$ cat config.mk
export PLATFORM = ihp-sg13g2
export DESIGN_NAME = program_loader
export DESIGN_NICKNAME = d
export VERILOG_FILES = /design/src/rtl/program_loader.sv
export SDC_FILE = /design/constraint.sdc
export NUM_CORES = 1
export LEC_CHECK = 0
export BUFFER_PORTS_ARGS = -buffer_cell sg13g2_buf_4
export CORE_ASPECT_RATIO = 0.75
export CORE_UTILIZATION = 51
export CTS_CLUSTER_SIZE = 6
export DETAILED_ROUTE_END_ITERATION = 8
export PLACE_DENSITY = 0.75
export SKIP_CTS_REPAIR_TIMING = 1
export SYNTH_ARGS = -nofsm -noshare
export SYNTH_HDL_FRONTEND = slang
export SYNTH_SLANG_ARGS = --single-unit
$ cat constraint.sdc
create_clock -name clock -period 4.4 [get_ports clock]
set_input_delay 0.88 -clock clock [delete_from_list [all_inputs] [get_ports clock]]
set_output_delay 0.88 -clock clock [all_outputs]
set_load 0.01 [all_outputs]
$ cat src/rtl/program_loader.sv
// program_loader: writer side of the program RAM.
// Takes a byte stream (valid/ready), reads a 16-bit big-endian word count,
// then assembles big-endian 16-bit instruction words and writes each one
// through the memory controller's write path. The execution driver stays
// disabled until a complete image has been written.
// Optional build macro: LOADER_CHECKSUM_EN adds a trailing checksum byte
// (XOR of all payload bytes) that must match before the image is accepted.
module program_loader #(
  parameter int unsigned ADDRESS_WIDTH = 16,
  parameter int unsigned DATA_WIDTH    = 16,
  parameter int unsigned MEMORY_DEPTH  = 64,
  parameter int unsigned BASE_ADDRESS  = 0
) (
  input  logic                     clock,
  input  logic                     reset,
  input  logic                     start,
  input  logic [7:0]               byte_in,
  input  logic                     byte_valid,
  output logic                     byte_ready,
  output logic                     mem_write,
  output logic [ADDRESS_WIDTH-1:0] mem_address,
  output logic [DATA_WIDTH-1:0]    mem_data,
  output logic [15:0]              words_written,
  output logic                     busy,
  output logic                     done,
  output logic                     error,
  output logic                     execution_enable
);

  typedef enum logic [3:0] {
    S_IDLE,
    S_LEN_HI,
    S_LEN_LO,
    S_DAT_HI,
    S_DAT_LO,
    S_WRITE,
    S_CHK,
    S_DONE,
    S_ERROR
  } state_t;

  localparam logic [ADDRESS_WIDTH-1:0] BASE = ADDRESS_WIDTH'(BASE_ADDRESS);

  state_t                   state_q, state_d;
  logic [15:0]              length_q, length_d;
  logic [7:0]               wordHi_q, wordHi_d;
  logic [ADDRESS_WIDTH-1:0] address_q, address_d;
  logic [DATA_WIDTH-1:0]    data_q, data_d;
  logic [15:0]              count_q, count_d;
  logic                     ready_q, memWrite_q, busy_q, done_q, error_q, execEnable_q;
`ifdef LOADER_CHECKSUM_EN
  logic [7:0]               checksum_q, checksum_d;
`endif

  logic        accept;
  logic [15:0] lengthFull;
  logic [15:0] countInc;

  assign accept     = byte_valid && ready_q;
  assign lengthFull = {length_q[15:8], byte_in};
  assign countInc   = count_q + 16'd1;

  // Next-state and datapath decisions; every transfer is qualified by accept.
  always_comb begin
    state_d   = state_q;
    length_d  = length_q;
    wordHi_d  = wordHi_q;
    address_d = address_q;
    data_d    = data_q;
    count_d   = count_q;
`ifdef LOADER_CHECKSUM_EN
    checksum_d = checksum_q;
`endif
    case (state_q)
      S_IDLE, S_DONE, S_ERROR: begin
        if (start) begin
          state_d = S_LEN_HI;
          count_d = '0;
`ifdef LOADER_CHECKSUM_EN
          checksum_d = '0;
`endif
        end
      end
      S_LEN_HI: begin
        if (accept) begin
          length_d = {byte_in, length_q[7:0]};
          state_d  = S_LEN_LO;
        end
      end
      S_LEN_LO: begin
        if (accept) begin
          length_d = lengthFull;
          if (lengthFull == 16'd0) begin
`ifdef LOADER_CHECKSUM_EN
            state_d = S_CHK;
`else
            state_d = S_DONE;
`endif
          end else if (32'(lengthFull) > MEMORY_DEPTH) begin
            state_d = S_ERROR;
          end else begin
            state_d = S_DAT_HI;
          end
        end
      end
      S_DAT_HI: begin
        if (accept) begin
          wordHi_d = byte_in;
`ifdef LOADER_CHECKSUM_EN
          checksum_d = checksum_q ^ byte_in;
`endif
          state_d = S_DAT_LO;
        end
      end
      S_DAT_LO: begin
        if (accept) begin
          data_d    = DATA_WIDTH'({wordHi_q, byte_in});
          address_d = BASE + ADDRESS_WIDTH'(count_q);
`ifdef LOADER_CHECKSUM_EN
          checksum_d = checksum_q ^ byte_in;
`endif
          state_d = S_WRITE;
        end
      end
      S_WRITE: begin
        count_d = countInc;
        if (countInc == length_q) begin
`ifdef LOADER_CHECKSUM_EN
          state_d = S_CHK;
`else
          state_d = S_DONE;
`endif
        end else begin
          state_d = S_DAT_HI;
        end
      end
`ifdef LOADER_CHECKSUM_EN
      S_CHK: begin
        if (accept) begin
          state_d = (byte_in == checksum_q) ? S_DONE : S_ERROR;
        end
      end
`endif
      default: state_d = S_IDLE;
    endcase
  end

  // State, datapath and output flags; flags are registered from the next state.
  always_ff @(posedge clock or posedge reset) begin
    if (reset) begin
      state_q      <= S_IDLE;
      length_q     <= '0;
      wordHi_q     <= '0;
      address_q    <= '0;
      data_q       <= '0;
      count_q      <= '0;
      ready_q      <= 1'b0;
      memWrite_q   <= 1'b0;
      busy_q       <= 1'b0;
      done_q       <= 1'b0;
      error_q      <= 1'b0;
      execEnable_q <= 1'b0;
`ifdef LOADER_CHECKSUM_EN
      checksum_q   <= '0;
`endif
    end else begin
      state_q      <= state_d;
      length_q     <= length_d;
      wordHi_q     <= wordHi_d;
      address_q    <= address_d;
      data_q       <= data_d;
      count_q      <= count_d;
      ready_q      <= state_d inside {S_LEN_HI, S_LEN_LO, S_DAT_HI, S_DAT_LO, S_CHK};
      memWrite_q   <= (state_d == S_WRITE);
      busy_q       <= !(state_d inside {S_IDLE, S_DONE, S_ERROR});
      done_q       <= (state_d == S_DONE);
      error_q      <= (state_d == S_ERROR);
      execEnable_q <= (state_d == S_DONE);
`ifdef LOADER_CHECKSUM_EN
      checksum_q   <= checksum_d;
`endif
    end
  end

  assign byte_ready       = ready_q;
  assign mem_write        = memWrite_q;
  assign mem_address      = address_q;
  assign mem_data         = data_q;
  assign words_written    = count_q;
  assign busy             = busy_q;
  assign done             = done_q;
  assign error            = error_q;
  assign execution_enable = execEnable_q;

endmodule

$ cat ihp-sg13g2_excerpts/config.mk
# Some lines of ihp-sg13g2/config.mk
# A value set with ?= is a default, which the design's own settings replace.
export DONT_USE_CELLS += \
sg13g2_lgcp_1 \
sg13g2_sighold \
sg13g2_slgcp_1 \
sg13g2_dfrbp_2
export IO_PLACER_V ?= Metal2
export IO_PLACER_H ?= Metal3
export CORE_MARGIN ?= 17.5
export PLACE_DENSITY ?= 0.65
export MIN_ROUTING_LAYER    ?= Metal2
export MAX_ROUTING_LAYER    ?= Metal5
$ cat ihp-sg13g2_excerpts/tech.lef
# Some lines of ihp-sg13g2/lef/sg13g2_tech.lef
LAYER Metal2
  TYPE ROUTING ;
  DIRECTION VERTICAL ;
  PITCH 0.48 ;
  WIDTH 0.20 ;
END Metal2
LAYER Metal3
  TYPE ROUTING ;
  DIRECTION HORIZONTAL ;
  PITCH 0.42 ;
  WIDTH 0.20 ;
END Metal3
LAYER Metal4
  TYPE ROUTING ;
  DIRECTION VERTICAL ;
  PITCH 0.48 ;
  WIDTH 0.20 ;
END Metal4
LAYER Metal5
  TYPE ROUTING ;
  DIRECTION HORIZONTAL ;
  PITCH 0.42 ;
  WIDTH 0.20 ;
END Metal5
# Some lines of ihp-sg13g2/lef/sg13g2_stdcell.lef
SITE CoreSite
  CLASS CORE ;
  SIZE 0.48 BY 3.78 ;
END CoreSite
$ cat ihp-sg13g2_excerpts/setRC.tcl
# Some lines of ihp-sg13g2/setRC.tcl
# kohm/um and pF/um, for estimates until the routed wires are extracted.
set_layer_rc -layer Metal2 -resistance 2.53519E-03 -capacitance 1.69121E-04
set_layer_rc -layer Metal3 -resistance 1.54329E-03 -capacitance 1.82832E-04
set_layer_rc -layer Metal4 -resistance 6.31424E-04 -capacitance 1.66454E-04
set_layer_rc -layer Metal5 -resistance 6.84051E-04 -capacitance 8.57431E-05
set_wire_rc -signal -resistance 2.07259E-03 -capacitance 1.73072E-04
set_wire_rc -clock -resistance 2.48603E-03 -capacitance 1.44812E-04
$ cat ihp-sg13g2_excerpts/cells.lib
/* An excerpt, not the whole library; the values are those that the flow read. Cells: for some kinds
   of gate, the type with the most total area after synthesis (run 1). It also covers part of the
   worst setup path after layout (run 1). Delay tables are given for some arcs of that path, cut to
   the rows and columns near its slews and loads. Where several tables fit an arc's edges, the
   slowest sets its delay; tables that set no delay on this path are left out. The other tables are
   samples, cut to their first index points. Everything else is left out. */
/* ihp-sg13g2/lib/sg13g2_stdcell_typ_1p20V_25C.lib */
library (sg13g2_stdcell_typ_1p20V_25C) {
  delay_model : table_lookup;
  capacitive_load_unit (1,pf);
  leakage_power_unit : "1pW";
  time_unit : "1ns";
  voltage_unit : "1V";
  input_threshold_pct_fall : 50;
  input_threshold_pct_rise : 50;
  nom_temperature : 25;
  nom_voltage : 1.2;
  output_threshold_pct_fall : 50;
  output_threshold_pct_rise : 50;
  slew_lower_threshold_pct_fall : 20;
  slew_lower_threshold_pct_rise : 20;
  slew_upper_threshold_pct_fall : 80;
  slew_upper_threshold_pct_rise : 80;
  operating_conditions (sg13g2_stdcell_typ_1p20V_25C) {
    process : 1;
    temperature : 25;
    voltage : 1.2;
  }
  power_lut_template (POWER_7x7ds1) {
    variable_1 : input_transition_time;
    variable_2 : total_output_net_capacitance;
  }
  lu_table_template (TIMING_DELAY_7x7ds1) {
    variable_1 : input_net_transition;
    variable_2 : total_output_net_capacitance;
  }
  power_lut_template (passive_POWER_7x1ds1) {
    variable_1 : input_transition_time;
  }
  cell (sg13g2_buf_1) {
    area : 7.2576;
    pin (X) {
      direction : "output";
      function : "A";
      max_capacitance : 0.3;
      timing () {
        related_pin : "A";
        timing_sense : positive_unate;
        timing_type : combinational;
        cell_rise (TIMING_DELAY_7x7ds1) {
          index_1 ("0.0966, 0.174, 0.3294, 0.6408, 1.263");
          index_2 ("0.039, 0.0648");
          values ( \
            "0.192875, 0.26469", \
            "0.214343, 0.286279", \
            "0.246186, 0.317797", \
            "0.292117, 0.363637", \
            "0.358203, 0.429152" \
          );
        }
      }
    }
    pin (A) {
      direction : "input";
      capacitance : 0.00226339;
      rise_capacitance : 0.00229273;
      fall_capacitance : 0.00223405;
    }
  }
  cell (sg13g2_buf_4) {
    area : 14.5152;
    pin (X) {
      direction : "output";
      function : "A";
      max_capacitance : 1.2;
      timing () {
        related_pin : "A";
        timing_sense : positive_unate;
        timing_type : combinational;
        cell_rise (TIMING_DELAY_7x7ds1) {
          index_1 ("0.0186, 0.0966");
          index_2 ("0.001, 0.0936, 0.156");
          values ( \
            "0.0708627, 0.146472, 0.190494", \
            "0.112562, 0.189354, 0.233147" \
          );
        }
      }
    }
    pin (A) {
      direction : "input";
      capacitance : 0.00370215;
      rise_capacitance : 0.0038592;
      fall_capacitance : 0.00354511;
    }
  }
  cell (sg13g2_dfrbpq_1) {
    area : 48.9888;
    cell_leakage_power : 510.516;
    pin (Q) {
      direction : "output";
      function : "IQ";
      max_capacitance : 0.3;
    }
    pin (CLK) {
      direction : "input";
      capacitance : 0.00276968;
      rise_capacitance : 0.00296935;
      fall_capacitance : 0.00253673;
      internal_power () {
        rise_power (passive_POWER_7x1ds1) {
          index_1 ("0.0186, 0.0966");
          values ( \
            "0.0110468, 0.0106605" \
          );
        }
      }
    }
    pin (D) {
      direction : "input";
      capacitance : 0.00141962;
      rise_capacitance : 0.00140953;
      fall_capacitance : 0.00142972;
    }
    pin (RESET_B) {
      direction : "input";
      capacitance : 0.00508666;
      rise_capacitance : 0.00509659;
      fall_capacitance : 0.00507838;
    }
    ff (IQ,IQN) {
      clear : "RESET_B'";
      clocked_on : "CLK";
      next_state : "D";
    }
  }
  cell (sg13g2_mux2_1) {
    area : 18.144;
    cell_leakage_power : 246.339;
    pin (X) {
      direction : "output";
      function : "(!S*A0)+(S*A1)";
      max_capacitance : 0.3;
      timing () {
        related_pin : "S";
        timing_sense : negative_unate;
        timing_type : combinational;
        when : "(A0 * !A1)";
        cell_fall (TIMING_DELAY_7x7ds1) {
          index_1 ("0.0966, 0.174, 0.3294");
          index_2 ("0.001, 0.0234, 0.039");
          values ( \
            "0.171992, 0.237997, 0.274246", \
            "0.193266, 0.259153, 0.295551", \
            "0.223782, 0.289763, 0.326061" \
          );
        }
      }
      internal_power () {
        related_pin : "S";
        rise_power (POWER_7x7ds1) {
          index_1 ("0.0186, 0.0966, 0.174");
          index_2 ("0.001, 0.0234");
          values ( \
            "0.00907677, 0.00945737", \
            "0.00898543, 0.00934673", \
            "0.00895423, 0.00924473" \
          );
        }
      }
    }
    pin (A0) {
      direction : "input";
      capacitance : 0.00278055;
      rise_capacitance : 0.00282301;
      fall_capacitance : 0.00273808;
    }
    pin (A1) {
      direction : "input";
      capacitance : 0.00288461;
      rise_capacitance : 0.0029269;
      fall_capacitance : 0.00284232;
    }
    pin (S) {
      direction : "input";
      capacitance : 0.00505031;
      rise_capacitance : 0.00509659;
      fall_capacitance : 0.00500403;
    }
  }
  cell (sg13g2_nand2_1) {
    area : 7.2576;
    cell_leakage_power : 81.2456;
    pin (Y) {
      direction : "output";
      function : "!(A*B)";
      max_capacitance : 0.3;
      timing () {
        related_pin : "A";
        timing_sense : negative_unate;
        timing_type : combinational;
        cell_fall (TIMING_DELAY_7x7ds1) {
          index_1 ("0.0186, 0.0966");
          index_2 ("0.0234, 0.039, 0.0648");
          values ( \
            "0.124142, 0.187883, 0.29313", \
            "0.165599, 0.230177, 0.335584" \
          );
        }
      }
    }
    pin (A) {
      direction : "input";
      capacitance : 0.00288593;
      rise_capacitance : 0.00292764;
      fall_capacitance : 0.00284422;
    }
    pin (B) {
      direction : "input";
      capacitance : 0.00297812;
      rise_capacitance : 0.00309603;
      fall_capacitance : 0.0028602;
    }
  }
  cell (sg13g2_nor4_2) {
    area : 21.7728;
    pin (Y) {
      direction : "output";
      function : "!(A+B+C+D)";
      max_capacitance : 0.6;
      timing () {
        related_pin : "C";
        timing_sense : negative_unate;
        timing_type : combinational;
        cell_rise (TIMING_DELAY_7x7ds1) {
          index_1 ("0.174, 0.3294");
          index_2 ("0.001, 0.0468, 0.078, 0.1296");
          values ( \
            "0.13108, 0.416917, 0.602156, 0.908036", \
            "0.153907, 0.466131, 0.653109, 0.959166" \
          );
        }
      }
    }
    pin (A) {
      direction : "input";
      capacitance : 0.00575888;
      rise_capacitance : 0.00569235;
      fall_capacitance : 0.0058254;
    }
    pin (B) {
      direction : "input";
      capacitance : 0.00571716;
      rise_capacitance : 0.00569981;
      fall_capacitance : 0.0057345;
    }
    pin (C) {
      direction : "input";
      capacitance : 0.00567206;
      rise_capacitance : 0.00570015;
      fall_capacitance : 0.00564397;
    }
    pin (D) {
      direction : "input";
      capacitance : 0.00553397;
      rise_capacitance : 0.00571868;
      fall_capacitance : 0.00534926;
    }
  }
  cell (sg13g2_o21ai_1) {
    area : 9.072;
    cell_leakage_power : 126.64;
    pin (Y) {
      direction : "output";
      function : "!((A1+A2)*B1)";
      max_capacitance : 0.3;
    }
    pin (A1) {
      direction : "input";
      capacitance : 0.00337155;
      rise_capacitance : 0.00346418;
      fall_capacitance : 0.00327892;
    }
    pin (A2) {
      direction : "input";
      capacitance : 0.0033406;
      rise_capacitance : 0.00352754;
      fall_capacitance : 0.00315366;
    }
    pin (B1) {
      direction : "input";
      capacitance : 0.00320963;
      rise_capacitance : 0.00329962;
      fall_capacitance : 0.00311964;
    }
  }
}
# Cells and area after synthesis (run 1), for the excerpt's cell types
[synth_cells_by_type]
columns = ["lib_cell", "n", "area_um2"]
rows = [
  ["dfrbpq_1", 80, 3919.1],
  ["mux2_1", 60, 1088.6],
  ["o21ai_1", 36, 326.6],
  ["nand2_1", 22, 159.7],
  ["buf_1", 16, 116.1],
  ["nor4_2", 3, 65.3],
  ["types not in the excerpt (24)", 144, 1460.5],
  ["total", 361, 7135.9],
]

# Cell delays on the worst setup path of the routed design (run 1)
# Loads are pin plus wire capacitance. Wire resistance can move a delay away from a plain table lookup.
[layout_launch]
kind = "input -> register"
port_arrival_ns = 0.8800
[layout_arcs]
columns = ["lib_cell", "arc", "edges", "wire_delay_in_ns", "in_slew_ns", "fanout", "load_pF", "cell_delay_ns", "out_arrival_ns"]
rows = [
  ["buf_4", "A to X", "rise to rise", 0.0000, 0.0001, 2, 0.0076, 0.0664, 0.9464],
  ["nand2_1", "A to Y", "rise to fall", 0.0000, 0.0244, 8, 0.0442, 0.2116, 1.1580],
  ["nor4_2", "C to Y", "fall to rise", 0.0010, 0.2541, 8, 0.0596, 0.5178, 1.6768],
  ["buf_1", "A to X", "rise to rise", 0.0003, 0.5428, 8, 0.0531, 0.3160, 1.9931],
  ["buf_1", "A to X", "rise to rise", 0.0013, 0.2221, 8, 0.0520, 0.2600, 2.2544],
  ["mux2_1", "S to X", "rise to fall", 0.0010, 0.2169, 1, 0.0042, 0.2110, 2.4664],
]
[layout_path_end]
arrival_ns = 2.4664
t_required_ns = 4.6123
setup_slack_ns = 2.1459

==> results of run 1 <==
[metal layers]
metal   GRT usage  vias to the layer above  part of all wire
Metal4    0.00149                        0             0.026
Metal1          -                     1514                 -
Metal5          0                        -                 0
Metal2      0.168                     1306              0.49
Metal3      0.131                       69              0.49
[flip-flops by register name (all words and copies together) (netlist names)]
register and cells:
mem_write 1, mem_data 16, byte_ready 1, state_q 3, words_written 16, execution_enable 1
busy 1, wordHi_q 8, length_q 16, mem_address 16, error 1
[critical path: cells and delay by family]
| family | cells | cell delay (ps) |
|---|---|---|
| simple gates | 2 | 730 |
| mux | 1 | 210 |
| buf+inv | 3 | 650 |
[area by class of cell]
type / count / area (um2) / share of cell area
Sequential cell: 80 / 3920 / 0.462
Multi-Input combinational cell: 247 / 2940 / 0.346
Timing Repair Buffer: 96 / 1170 / 0.138
Clock buffer: 17 / 392 / 0.0462
Inverter: 13 / 70.8 / 0.00833
[cells by family after synthesis]
group / after synthesis / synth area share
muxes: 60 / 0.153
and+or+nand+nor: 114 / 0.148
DFF: 80 / 0.549
buffers and inverters: 34 / 0.0386
AOI/OAI and AO/OA: 56 / 0.0765
xor gates and xnor gates: 17 / 0.0346
[through the flow]
step / total power [W] / setup slack [ps] / hold slack (ps) / util
2_1_floorplan: 0.00162 / 1920 / 289 / -
3_3_place_gp: 0.00177 / 1890 / 309 / 0.605
3_5_place_dp: 0.00179 / 1810 / 311 / 0.605
4_1_cts: 0.00224 / 2150 / 319 / 0.634
5_1_grt: 0.00233 / 2080 / 331 / 0.634
6_report: 0.00223 / 2150 / 318 / 0.634
[where the power goes]
group / internal [W] / switching [W]
logic: 0.000256 / 0.000199
clock network: 0.000273 / 0.000179
registers: 0.00123 / 0.0000894
total: 0.00176 / 0.000467
[worst paths after layout]
path	slack (ps)	start	end	cells past startpoint
setup / recovery	2150	byte_valid	mem_address[13]	6
hold / removal	320	mem_data[9]	mem_data[9]	1
setup reg to reg	2520	words_written[5]	byte_ready	7
hold reg to reg	320	mem_data[9]	mem_data[9]	1
max in group asynchronous	2750	reset	mem_data[11]	5
min in group asynchronous	940	reset	mem_address[5]	2
[Yosys cell counts]
library cell	number
sg13g2_xor2_1	6
sg13g2_inv_1	13
sg13g2_buf_1	16
sg13g2_nor3_1	7
sg13g2_nand2_1	22
sg13g2_or4_1	3
sg13g2_buf_8	3
sg13g2_nand4_1	7
sg13g2_buf_2	2
sg13g2_a22oi_1	3
sg13g2_a221oi_1	3
sg13g2_nand3_1	10
sg13g2_and3_1	2
sg13g2_a21oi_1	10
sg13g2_nor4_1	6
sg13g2_o21ai_1	36
sg13g2_or2_1	6
sg13g2_and2_1	4
sg13g2_dfrbpq_1	80
sg13g2_nor2b_1	7
sg13g2_and4_1	1
sg13g2_nor4_2	3
sg13g2_a21o_1	3
sg13g2_nand2b_1	10
sg13g2_or3_1	2
sg13g2_a21o_2	1
sg13g2_xnor2_1	11
sg13g2_nor2_1	22
sg13g2_mux2_1	60
sg13g2_nand3b_1	2
==> flow_summary_export.csv, run 1 <==
group,metric,value,unit
run_status,result_of_the_run,"complete, but fails checks",
run_status,failed_checks,"fanout limit",
final_layout,design.final.nets,467,
setup_path,setup.worst_path.class,"in -> reg",
final_layout,flow.area_growth_from_synthesis,19.0,%
yosys,synth_seq_area_share,0.549,
final_layout,layout.cells.non_filler,453,
routing,dr.first_iter.drc_count,184,
setup_path,crit_path_frequent_cell,"sg13g2_buf_1",
timing,report.final.setup_viol,0,
setup_path,timing.critical_path.slowest_cell_delay,520,ps
floorplan,floorplan.die_area,23600,um2
routing,antenna_left,0,
timing,grt_setup_unrepaired,"no",
floorplan,taps,0,
placement,dpl-instance-area,8100,um2
clock_tree,clock_latency,330,ps
clock_tree,clk_slew_on_worst_s_h_paths,30,ps
pwr,vdd_ir_drop_max,2.96,mV
yosys,synth_area_leader_cell,"sg13g2_dfrbpq_1",
timing,worst_slew_pin_slew,543,ps
timing,final.period_utilization,0.512,
floorplan,die_width,172,um
global_routing,grt_pass1_vias,3030,
timing,slew_headroom,0.783,
timing,finalCriticalPeriod,2250,ps
floorplan,placement_rows,26,
timing,worst_clock_skew,6.09,ps
floorplan,boundaryPins,66,
final_layout,layout.cells.most_common,"sg13g2_dfrbpq_1",
final_layout,drive_gt1_frac,0.190,
clock_tree,cts_tree,"built",
setup_path,crit_chain,"buf_4 -> nand2_1 -> nor4_2 -> buf_1 -> buf_1 -> mux2_1",
yosys,postSynthAreaPerCell,19.8,um2
setup_path,worst_setup_path_start_kind,"input port",
timing,finalMaxSlewViolations,0,
setup_path,timing.critical_path.slowest_stage_cell,"sg13g2_nor4_2",
global_routing,antenna_found_initial,0,
setup_path,data_required_time_of_the_worst_path,4610,ps
global_routing,grt_first_pass_wirelength,20300,um
global_routing,grt_max_degree,17,
clock_tree,tritoncts.num_buffers,17,
placement,buffer_ports.inserted,65,
timing,fin_tns_setup,0,ps
routing,routed_wire_per_std_cell,27.9,um
clock_tree,cts.path.max_buffers,2,
setup_path,worst_setup_path_end_kind,"flop",
timing,report.final.hold_viol_count,0,
clock_tree,cts.sink_count,80,
clock_tree,clk_root_buffer_cell,"sg13g2_buf_4",
yosys,yosysUniqueCellTypes,30,
floorplan,start_util,0.533,
final_layout,fillers,631,
yosys,synthCells,361,
timing,timing.fmax,444,MHz
final_layout,antenna_cells,0,
yosys,yosysWarningCount,1,
floorplan,floorplan.die.height,137,um
global_routing,aggregate_global_route_resource_usage,0.0743,
placement,placedCellCount,436,
placement,gp_congestion,0.486,
setup_path,critPathMaxFanout,8,
routing,finalWirelength,12600,um
setup_path,cp_data_arrival_time,2470,ps
floorplan,core,13400,um2
routing,vias_per_cell,6.38,
hold_path,hold_path.class,"reg -> reg",
placement,detailed_place_hpwl,9700,um
timing,drv_fanout,1,
yosys,post_syn_nets,373,
clock_tree,clock_tree.htree_level_count,4,
routing,metal4WireLength,332,um
global_routing,grt_remaining_overflow,0,
yosys,synth-seq-cells,80,
flow_run,maxCapViolCount,0,
yosys,top_cells_by_area_synth,"sg13g2_dfrbpq_1 (55%), sg13g2_mux2_1 (15%), sg13g2_o21ai_1 (4.6%)",
routing,drt-pass1-iter-count,5,
routing,route.detailed.drc,0,
routing,vias,2889,
routing,metal3WireLength,6170,um
routing,route.layer.metal2.wl,6140,um
pwr,power-per-cell-area,262,nW/um2
pwr,power_leakage,370,nW
yosys,yosysTopAreaCellShare,0.549,
final_layout,layout.cells.most_common_list,"sg13g2_dfrbpq_1 (80), sg13g2_buf_4 (66), sg13g2_mux2_1 (60)",
final_layout,final_cell_area,8490,um2
yosys,synth.cell_area,7140,um2
Note: power is estimated with default switching activity, not from simulation.
==> run 2: changes to the inputs <==
==> constraint.sdc (replaced) <==
create_clock -name clock -period 2.2 [get_ports clock]
set_input_delay 0.44 -clock clock [delete_from_list [all_inputs] [get_ports clock]]
set_output_delay 0.44 -clock clock [all_outputs]
set_load 0.01 [all_outputs]
==> run 2 against run 1 <==
- via count grew 2.4%
- non-clock buffer count grew 7
- the flow still finishes with violations (fanout limit)
- final cell count grew 1.5%
- global-route usage grew 0.37 points
- critical path depth grew 1
- first-iteration DRC count grew 14%
- register-to-register slack lost 2200 ps
==> flow_summary_export.csv, run 2 (same netlist as run 1, synthesis figures left out) <==
group,metric,value,unit
floorplan,floorplan.die.height,137,um
floorplan,start_util,0.533,
setup_path,worst_setup_path_start_kind,"flop",
hold_path,timing.hold.worst.start,"byte_in[3]",
pwr,share_comb_of_total_power,0.208,
global_routing,grt_pass1_vias,3168,
floorplan,placement_rows,26,
pwr,power.share.switching,0.213,
clock_tree,cts.path.max_buffers,2,
setup_path,crit_chain,"nand4_1 -> nor4_2 -> nand3_1 -> or2_1 -> o21ai_1 -> a21o_2 -> mux2_1",
pwr,power-per-cell-area,523,nW/um2
setup_path,critPathMaxFanout,8,
pwr,clkPwrFrac,0.202,
final_layout,layout.cells.most_common,"sg13g2_dfrbpq_1",
routing,vias,2957,
routing,routed_wire_per_std_cell,28.7,um
flow_run,maxCapViolCount,0,
setup_path,data_required_time_of_the_worst_path,2410,ps
pwr,vdd_ir_drop_max,5.08,mV
pwr,power_leakage,365,nW
routing,drt-pass1-iter-count,4,
timing,grt_setup_unrepaired,"no",
routing,vias_per_cell,6.43,
timing,final.period_utilization,0.839,
clock_tree,clk_root_buffer_cell,"sg13g2_buf_4",
run_status,failed_checks,"fanout limit",
hold_path,hold_path.class,"in -> reg",
setup_path,setup.worst_path.class,"reg -> reg",
final_layout,finalCoreUtilization,0.639,
timing,report.final.setup_viol,0,
clock_tree,cts_tree,"built",
clock_tree,clock_latency,330,ps
timing,fin_tns_setup,0,ps
global_routing,aggregate_global_route_resource_usage,0.0780,
global_routing,grt_max_degree,17,
setup_path,rr_startpoint,"words_written[5]",
global_routing,grt_remaining_overflow,0,
clock_tree,tritoncts.num_buffers,17,
timing,slew_headroom,0.809,
clock_tree,cts.sink_count,80,
placement,detailed_place_hpwl,10200,um
routing,dr.first_iter.drc_count,209,
setup_path,worst_setup_path_end_kind,"flop",
timing,hold-worst-slack,302,ps
timing,worst_slew_pin_slew,478,ps
final_layout,design.final.nets,474,
clock_tree,clk_slew_on_worst_s_h_paths,40,ps
final_layout,layout.cells.most_common_list,"sg13g2_dfrbpq_1 (80), sg13g2_buf_4 (66), sg13g2_mux2_1 (60)",
routing,finalWirelength,13200,um
timing,finalMaxSlewViolations,0,
clock_tree,clock_tree.htree_level_count,4,
floorplan,floorplan.die_area,23600,um2
pwr,seqPwrFrac,0.590,
floorplan,boundaryPins,66,
timing,report.final.hold_viol_count,0,
placement,gp_congestion,0.476,
setup_path,timing.critical_path.slowest_stage_cell,"sg13g2_nor4_2",
floorplan,die_width,172,um
final_layout,antenna_cells,0,
routing,route.detailed.drc,0,
setup_path,timing.critical_path.slowest_cell_delay,390,ps
setup_path,timing.critical_path.from,"words_written[5]",
final_layout,flow.area_growth_from_synthesis,20.0,%
global_routing,antenna_found_initial,0,
setup_path,cp_data_arrival_time,2060,ps
floorplan,core,13400,um2
routing,antenna_left,0,
pwr,power.internal,0.00353,W
timing,drv_fanout,1,
pwr,netsw,0.000953,W
timing,timing.fmax,542,MHz
floorplan,taps,0,
timing,finalCriticalPeriod,1850,ps
run_status,result_of_the_run,"complete, but fails checks",
global_routing,grt_first_pass_wirelength,21300,um
placement,buffer_ports.inserted,65,
timing,worst_clock_skew,3.26,ps
final_layout,drive_gt1_frac,0.193,
run 2: cell count changes in the layout (fill, tap and decap cells not counted):
cell and delta:
sg13g2_buf_2 +2, sg13g2_buf_1 +4, sg13g2_buf_8 +1
run 2: path summary, 6_finish.rpt:
path | cells after the start | to | slack (ps)
setup / recovery | 7 | byte_ready | 350
hold / removal | 3 | length_q[3] | 300
setup reg to reg | 7 | byte_ready | 350
hold reg to reg | 1 | mem_data[4] | 320
max in group asynchronous | 4 | error | 1260
min in group asynchronous | 2 | mem_address[5] | 390
run 2: worst max-delay path, delay by kind of cell (launching register included):
family / cells / cell delay (ps)
mux: 1 / 170
compound gates: 2 / 270
flops: 1 / 280
simple gates: 4 / 1030
run 2: power by group through the flow:
stage	clock (W)	combinational (W)	sequential, W
detailed placement	0	0.000928	0.00267
global route	0.000984	0.00102	0.00268
global placement	0	0.000902	0.00266
finish	0.000907	0.000931	0.00264
CTS	0.000924	0.000937	0.00265
floorplan	0	0.000621	0.00262
run 2: per-layer routing:
metal / wire, um / GRT usage / up-vias
Metal2: 6240 / 0.176 / 1352
Metal5: 0 / 0 / -
Metal1: - / - / 1525
Metal3: 6540 / 0.139 / 80
Metal4: 414 / 0 / 0
run 2: through the flow:
step	cells	cell area, um2	setup WS [ps]	power [W]
floorplan	361	7140	164	0.00324
global placement	443	8170	498	0.00356
detailed placement	443	8170	388	0.00359
CTS	460	8560	373	0.00451
global route	460	8560	208	0.00468
finish	460	8560	353	0.00448
run 2: area by class of cell:
class	count	area, um2
inverters	13	70.8
repair buffers	103	1240
clock buffers	17	392
fillers	640	4840
flip-flops and latches	80	3920
multi-input cells	247	2940
==> run 3: changes to the inputs <==
==> constraint.sdc (replaced) <==
create_clock -name clock -period 1.9 [get_ports clock]
set_input_delay 0.38 -clock clock [delete_from_list [all_inputs] [get_ports clock]]
set_output_delay 0.38 -clock clock [all_outputs]
set_load 0.01 [all_outputs]
==> run 3 against run 2 <==
- worst setup slack got worse by 180 ps
- register-to-register slack lost 180 ps
- non-clock buffer count up 4
- final area rose by 0.42%
- largest power group unchanged
- the run still ends with fanout limit unresolved
- maximum frequency is 6.7% higher
- die area unchanged
- global-route usage up 0.12 points
- clock skew rose by 2.4 ps
- via count is 0.41% lower
- sequential share of layout area fell by 0.19 points
==> flow_summary_export.csv, run 3 (same netlist as run 1, synthesis figures left out) <==
group,metric,value,unit
routing,finalWirelength,13200,um
global_routing,global_route.usage.metal2,0.172,
clock_tree,cts.path.max_buffers,2,
clock_tree,cts.sink_count,80,
global_routing,use_metal3,0.145,
final_layout,drive_gt1_frac,0.200,
timing,slew_headroom,0.842,
routing,route.detailed.drc,0,
pwr,power-per-cell-area,604,nW/um2
timing,final.period_utilization,0.911,
run_status,failed_checks,"fanout limit",
timing,fin_tns_setup,0,ps
setup_path,critPathMaxFanout,7,
routing,vias,2945,
final_layout,antenna_cells,0,
routing,dr.first_iter.drc_count,154,
routing,drt-pass1-iter-count,4,
final_layout,flow.area_growth_from_synthesis,20.5,%
pwr,clkPwrFrac,0.205,
run_status,result_of_the_run,"complete, but fails checks",
routing,vias_per_cell,6.35,
pwr,share_comb_of_total_power,0.207,
setup_path,worst_setup_path_end_kind,"flop",
global_routing,grt_max_degree,17,
floorplan,boundaryPins,66,
global_routing,antenna_found_initial,0,
final_layout,layout.cells.most_common_list,"sg13g2_dfrbpq_1 (80), sg13g2_buf_4 (67), sg13g2_mux2_1 (60)",
routing,antenna_left,0,
timing,drv_fanout,1,
global_routing,grt_first_pass_wirelength,21600,um
floorplan,placement_rows,26,
placement,gp_congestion,0.484,
placement,detailed_place_hpwl,10200,um
setup_path,crit_chain,"nand4_1 -> nor4_2 -> nand3_1 -> or2_1 -> o21ai_1 -> a21o_2 -> mux2_1",
timing,report.final.hold_viol_count,0,
global_routing,grt-busiest-layer,"Metal2",
floorplan,die_width,172,um
clock_tree,tritoncts.num_buffers,17,
hold_path,hold_path.class,"in -> reg",
floorplan,core,13400,um2
pwr,power_leakage,368,nW
pwr,power.internal,0.00409,W
timing,grt_setup_unrepaired,"no",
pwr,netsw,0.00110,W
placement,buffer_ports.inserted,65,
global_routing,grt_pass1_vias,3213,
floorplan,floorplan.die_area,23600,um2
floorplan,start_util,0.533,
clock_tree,clock_tree.htree_level_count,4,
setup_path,timing.critical_path.slowest_stage_cell,"sg13g2_nor4_2",
timing,finalMaxSlewViolations,0,
pwr,power.share.switching,0.213,
global_routing,grt_remaining_overflow,0,
flow_run,maxCapViolCount,0,
setup_path,cp_data_arrival_time,1940,ps
setup_path,timing.critical_path.slowest_cell_delay,350,ps
timing,timing.fmax,578,MHz
timing,report.final.setup_viol,0,
final_layout,design.final.nets,478,
hold_path,min_path_cells,3,
clock_tree,cts_tree,"built",
setup_path,setup.worst_path.class,"reg -> reg",
timing,hold-worst-slack,247,ps
timing,worst_slew_pin_slew,396,ps
clock_tree,clk_root_buffer_cell,"sg13g2_buf_4",
routing,routed_wire_per_std_cell,28.4,um
global_routing,aggregate_global_route_resource_usage,0.0792,
timing,worst_clock_skew,5.65,ps
pwr,vdd_ir_drop_max,7.00,mV
setup_path,timing.reg2reg.worst_path_depth,7,
clock_tree,clock_latency,330,ps
setup_path,worst_setup_path_start_kind,"flop",
timing,finalCriticalPeriod,1730,ps
floorplan,taps,0,
clock_tree,clk_slew_on_worst_s_h_paths,30,ps
setup_path,data_required_time_of_the_worst_path,2110,ps
global_routing,grt_util_metal4,0.00130,
floorplan,floorplan.die.height,137,um
final_layout,layout.cells.most_common,"sg13g2_dfrbpq_1",
pwr,seqPwrFrac,0.588,
run 3: cell types whose count changed in the layout (fill, tap and decap cells not counted), sizes merged:
cell | before | now
buf | 120 | 124
run 3: critical path: cells and delay by family (launching register included):
kind / cells / cell delay [ps]
and+or+nand+nor: 4 / 910
DFF: 1 / 240
muxes: 1 / 160
AOI/OAI and AO/OA: 2 / 290
run 3: per-layer routing:
metal	up-vias	routed length [um]
Metal5	-	0
Metal2	1380	6210
Metal3	33	6780
Metal1	1532	-
Metal4	0	185
run 3: area by class of cell:
cell class	instances	area [um2]
fillers	608	4800
flip-flops and latches	80	3920
multi-input cells	247	2950
repair buffers	107	1260
clock buffers	17	392
inverters	13	72.6
run 3: final timing paths:
kind,startpoint,to,slack (ps)
max,words_written[3],byte_ready,170
min,byte_in[3],length_q[3],250
max reg2reg,words_written[3],byte_ready,170
min reg2reg,wordHi_q[7],mem_data[15],310
max in group asynchronous,reset,wordHi_q[7],1110
min in group asynchronous,reset,busy,300
run 3: power by group through the flow:
stage	Clock [W]	Combinational, W	Sequential, W
floorplan	0	0.000719	0.00303
global placement	0	0.00105	0.00307
detailed placement	0	0.00107	0.00308
CTS	0.00108	0.00108	0.00306
global route	0.00115	0.00119	0.00310
finish	0.00106	0.00107	0.00306
run 3: stage by stage:
step	instances	total power [W]	utilization	setup slack (ps)	cell area, um2
finish	464	0.00520	0.642	170	8600
global route	464	0.00543	0.642	3.11	8600
CTS	464	0.00522	0.641	117	8590
detailed placement	447	0.00415	0.612	129	8200
global placement	447	0.00412	0.612	133	8200
floorplan	361	0.00375	-	363	7140
